==> config.mk <==
export PLATFORM = asap7
export DESIGN_NAME = adder
export DESIGN_NICKNAME = d
export VERILOG_FILES = /design/src/rtl/adder.sv
export SDC_FILE = /design/constraint.sdc
export NUM_CORES = 1
export LEC_CHECK = 0
export ABC_AREA = 1
export BUFFER_PORTS_ARGS = -buffer_cell BUFx2_ASAP7_75t_R
export CORE_MARGIN = 1
export CORE_UTILIZATION = 50
export CORNER = BC
export DETAILED_ROUTE_END_ITERATION = 6
export PLACE_DENSITY = 0.77
export SYNTH_ARGS = -nofsm -noshare
export SYNTH_HDL_FRONTEND = slang
export SYNTH_SLANG_ARGS = --single-unit
==> constraint.sdc <==
# times in ps, capacitances in fF
create_clock -name clk -period 450 [get_ports clk]
set_clock_uncertainty 5 [all_clocks]
set_input_delay 45 -clock clk [delete_from_list [all_inputs] [get_ports clk]]
set_output_delay 45 -clock clk [all_outputs]
set_load 1 [all_outputs]
==> src/rtl/adder.sv <==
// Registered two's-complement adder with 4-bit carry-lookahead groups.
// The sum and carry/overflow/zero/negative status are registered; valid
// marks the cycle after an enabled sample. WIDTH must be a multiple of 4.
module adder #(
  parameter int unsigned WIDTH = 32
) (
  input  logic             clk,
  input  logic             rst,
  input  logic             en,
  input  logic [WIDTH-1:0] add_in1,
  input  logic [WIDTH-1:0] add_in2,
  output logic [WIDTH-1:0] add_out,
  output logic             carry_out,
  output logic             overflow,
  output logic             zero,
  output logic             negative,
  output logic             valid
);

  localparam int unsigned GROUPS = WIDTH / 4;

  logic [WIDTH-1:0] gen;
  logic [WIDTH-1:0] prop;
  logic [WIDTH:0]   carry;
  logic [WIDTH-1:0] sum;
  logic             sum_carry;
  logic             sum_overflow;
  logic             sum_zero;
  logic             sum_negative;

  // Per-bit generate/propagate terms.
  always_comb begin
    gen  = add_in1 & add_in2;
    prop = add_in1 ^ add_in2;
  end

  // Cascaded 4-bit lookahead groups: each group resolves its internal and
  // outgoing carries from its own g/p and the group carry-in.
  always_comb begin
    carry    = '0;
    carry[0] = 1'b0;
    for (int unsigned grp = 0; grp < GROUPS; grp++) begin
      carry[grp*4+1] = gen[grp*4]
                     | (prop[grp*4] & carry[grp*4]);
      carry[grp*4+2] = gen[grp*4+1]
                     | (prop[grp*4+1] & gen[grp*4])
                     | (prop[grp*4+1] & prop[grp*4] & carry[grp*4]);
      carry[grp*4+3] = gen[grp*4+2]
                     | (prop[grp*4+2] & gen[grp*4+1])
                     | (prop[grp*4+2] & prop[grp*4+1] & gen[grp*4])
                     | (prop[grp*4+2] & prop[grp*4+1] & prop[grp*4] & carry[grp*4]);
      carry[grp*4+4] = gen[grp*4+3]
                     | (prop[grp*4+3] & gen[grp*4+2])
                     | (prop[grp*4+3] & prop[grp*4+2] & gen[grp*4+1])
                     | (prop[grp*4+3] & prop[grp*4+2] & prop[grp*4+1] & gen[grp*4])
                     | (prop[grp*4+3] & prop[grp*4+2] & prop[grp*4+1] & prop[grp*4]
                        & carry[grp*4]);
    end
  end

  // Sum bits and status flags derived from the carry chain.
  always_comb begin
    sum          = prop ^ carry[WIDTH-1:0];
    sum_carry    = carry[WIDTH];
    sum_overflow = carry[WIDTH-1] ^ carry[WIDTH];
    sum_zero     = (sum == '0);
    sum_negative = sum[WIDTH-1];
  end

  // Output registers: capture on enabled edges, hold otherwise; valid
  // follows en one cycle later.
  always_ff @(posedge clk or posedge rst) begin
    if (rst) begin
      add_out   <= '0;
      carry_out <= 1'b0;
      overflow  <= 1'b0;
      zero      <= 1'b0;
      negative  <= 1'b0;
      valid     <= 1'b0;
    end else begin
      valid <= en;
      if (en) begin
        add_out   <= sum;
        carry_out <= sum_carry;
        overflow  <= sum_overflow;
        zero      <= sum_zero;
        negative  <= sum_negative;
      end
    end
  end

endmodule

==> run metrics <==
CTS tree built; Syn-to-layout area delta 23.5%; Synth cell types 35; Int Power 0.000263 W; clock transition at the registers of the reported paths 27 ps; largest net degree at the start of global routing 44; Buffers on Ports 103; CTS H-Tree Depth 2; pin slew with the least headroom to its limit 232 ps; first-pass GRT wire length 1650 um; Yosys reg bits 36; grt peak-use layer M2; share of layout cells above drive strength 1 34.6%; Clk Latency, worst-skew pair 40 ps; total clock sinks 36; final hold viol count 0; Residual DRC 0; Comb pwr share 50.5%; Synth Instances 404; Initial Util 51.2%; hold_ws 24.4 ps; CP arrival 412 ps; Clk network pwr share 17.8%; die height 11.9 um; FMAX 2560 MHz; CP endpoint kind register; drt total wl 990 um; 1st-pass router iterations 4; die span in x 11.9 um; fin crit period 391 ps; IO Count 104; n_diodes 0; M4 Use GR 2.78%; Data required, critical path 471 ps; worst setup path class in2reg; Mapped Avg Cell Area 0.121 um^2; post-DP HPWL 862 um; Min-Delay Path Class in2reg; peak supply drop 2.18 mV; nets@finish 628; Post-CTS Setup Inserts 0; gr ovfl total 0; max cap viols 0; post-route ant nets 0; worst rel slew slack 27.5%; top cell type's share of synthesized area 27.9%; Placer Congestion 0.536; Startpoint Class primary input; CTS buffer count 5; 1st-iter DRT viols 71; PwrDens 7160 nW/um^2; vias 3732; setup TNS 0 ps; M3 Track Usage GR 18.0%; Post-Syn Area 48.9 um^2; cts hold-fix bufs 0; cts repair resizes 0; Root Buffer Master BUFx2; top post-synthesis cells by area DFFASRHQNx1 (28%), INVx1 (8.6%), NOR2x1 (8.6%); Final setup violation count 0; Yosys top cell by area DFFASRHQNx1; Sequential Power Share 31.6%; Reg2Reg Setup Slack 356 ps; Max Root-Sink Buffers 2; Synth warnings 1; vias in the first global route 3787; GRT Resource Usage Total 9.11%; switching share of power 39.1%; Sw Pwr 0.000169 W; vias per std cell 6.06; fin cells 616; Die Area 141 um^2; outcome completed; placed insts 608; wire per inst 1.61 um; Tcrit/Tclk final 86.9%; Max Fanout on Critical Path 3; sequential cell area fraction in the yosys report 27.9%; FP Rows 36; Core Footprint 95.5 um^2; RSZ-0062 raised after global routing false; post-layout util 63.2%; fin. max-slew vios 0; M2 Use GR 20.2%; Leakage 32.7 nW
## metal layers
layer / wire [um] / vias up / share of wire, %
M7: 0 / - / 0
M6: 0 / 0 / 0
M5: 74 / 0 / 7.5
M4: 109 / 66 / 11
M3: 461 / 239 / 47
M2: 345 / 1995 / 35
M1: - / 1432 / -
## cell families after synthesis
group	after synthesis	synth area share (%)
flops	36	27.9
buf+inv	108	10.4
other cells	1	0.0895
compound gates	82	17.5
simple gates	120	24.1
fa+ha+maj	25	9.40
xor+xnor	32	10.6
## path summary, 6_finish.rpt
path | startpoint | endpoint | depth (start not counted)
max | add_in1[0] | zero$_DFFE_PP0P_ | 24
min | en | valid$_DFF_PP0_ | 1
max reg2reg | add_out[31]$_DFFE_PP0P_ | add_out[31]$_DFFE_PP0P_ | 3
min reg2reg | add_out[12]$_DFFE_PP0P_ | add_out[12]$_DFFE_PP0P_ | 2
max in group asynchronous | rst | add_out[24]$_DFFE_PP0P_ | 2
min in group asynchronous | rst | add_out[5]$_DFFE_PP0P_ | 2
## Yosys cell counts
library cell / instances
AND4x1: 5
XNOR2x2: 7
NOR3x1: 4
OAI21x1: 20
AND2x2: 19
NOR2x2: 2
TIEHIx1: 1
OA211x2: 2
OR3x1: 1
AND3x2: 1
XOR2x2: 21
AND3x4: 1
INVx5: 1
INVx2: 1
OR2x2: 4
NOR2x1: 48
OA21x2: 5
NAND3x2: 1
AOI22x1: 1
FAx1: 18
OR4x1: 2
AND2x4: 1
INVx3: 2
BUFx2: 8
AND3x1: 9
AO22x1: 1
AO21x1: 34
NAND2x1: 17
INVx1: 96
MAJx2: 7
AOI21x1: 19
NAND3x1: 5
DFFASRHQNx1: 36
XNOR2x1: 1
XOR2x1: 3
## stage by stage
| step | total power, W | area [um^2] | setup slack, ps |
|---|---|---|---|
| floorplan | 0.000297 | 50.4 | 53.8 |
| global placement | 0.000356 | 59.6 | 24.0 |
| detailed placement | 0.000359 | 59.6 | 17.5 |
| CTS | 0.000435 | 60.4 | 57.8 |
| global route | 0.000450 | 60.4 | 45.2 |
| finish | 0.000432 | 60.4 | 59.0 |
## layout by cell type (no fill, tap or decap), types with 2 or more instances in the layout
| cell type | Yosys | final |
|---|---|---|
| AND3x1 | 9 | 9 |
| AND2x2 | 19 | 19 |
| XOR2x1 | 3 | 3 |
| OAI21x1 | 20 | 20 |
| BUFx2 | 8 | 108 |
| DFFASRHQNx1 | 36 | 36 |
| NOR2x1 | 48 | 48 |
| OA211x2 | 2 | 2 |
| FAx1 | 18 | 18 |
| NAND3x1 | 5 | 5 |
| OR2x2 | 4 | 4 |
| XOR2x2 | 21 | 21 |
| NOR2x2 | 2 | 2 |
| BUFx3 | 0 | 2 |
| OR4x1 | 2 | 2 |
| AOI21x1 | 19 | 19 |
| TIEHIx1 | 1 | 36 |
| INVx3 | 2 | 3 |
| AO21x1 | 34 | 34 |
| XNOR2x2 | 7 | 7 |
| MAJx2 | 7 | 7 |
| NAND2x1 | 17 | 17 |
| NOR3x1 | 4 | 4 |
| AND4x1 | 5 | 5 |
| OA21x2 | 5 | 5 |
| INVx1 | 96 | 96 |
## power by group through the flow
stage                     clock network (W)  logic, W  registers, W
after global placement                    0  0.000217      0.000140
after CTS                         0.0000783  0.000219      0.000137
after detailed placement                  0  0.000219      0.000140
after global routing              0.0000824  0.000230      0.000138
final                             0.0000771  0.000218      0.000137
after floorplan                           0  0.000158      0.000139
## critical path: stages
cell and delay (ps):
BUFx2 12, AND2x2 16, FAx1 27, OAI21x1 15, AOI21x1 25, INVx5 6, NAND2x1 11, AOI21x1 10
OAI21x1 13, AOI21x1 15, OAI21x1 16, NAND2x1 8, INVx1 9, FAx1 17, FAx1 49, AND4x1 28
NAND3x1 10, NOR3x1 11, NAND3x1 9, AOI21x1 13, OAI21x1 11, AOI21x1 12, OAI21x1 10, OAI21x1 9
## cell type report
| class | instances | area, um^2 |
|---|---|---|
| well taps | 72 | 2.10 |
| clock inverters | 2 | 0.160 |
| repair buffers | 105 | 7.68 |
| multi-input cells | 259 | 30.1 |
| tie cells | 36 | 1.57 |
| inverters | 100 | 4.51 |
| flip-flops and latches | 36 | 13.6 |
| clock buffers | 6 | 0.598 |
| fillers | 586 | 35.2 |
## sequential cells by signal (all words and copies together), names as in the netlist
signal	flops
add_out	32
carry_out	1
overflow	1
valid	1
zero	1
Note: power is estimated with default switching activity, not from simulation.
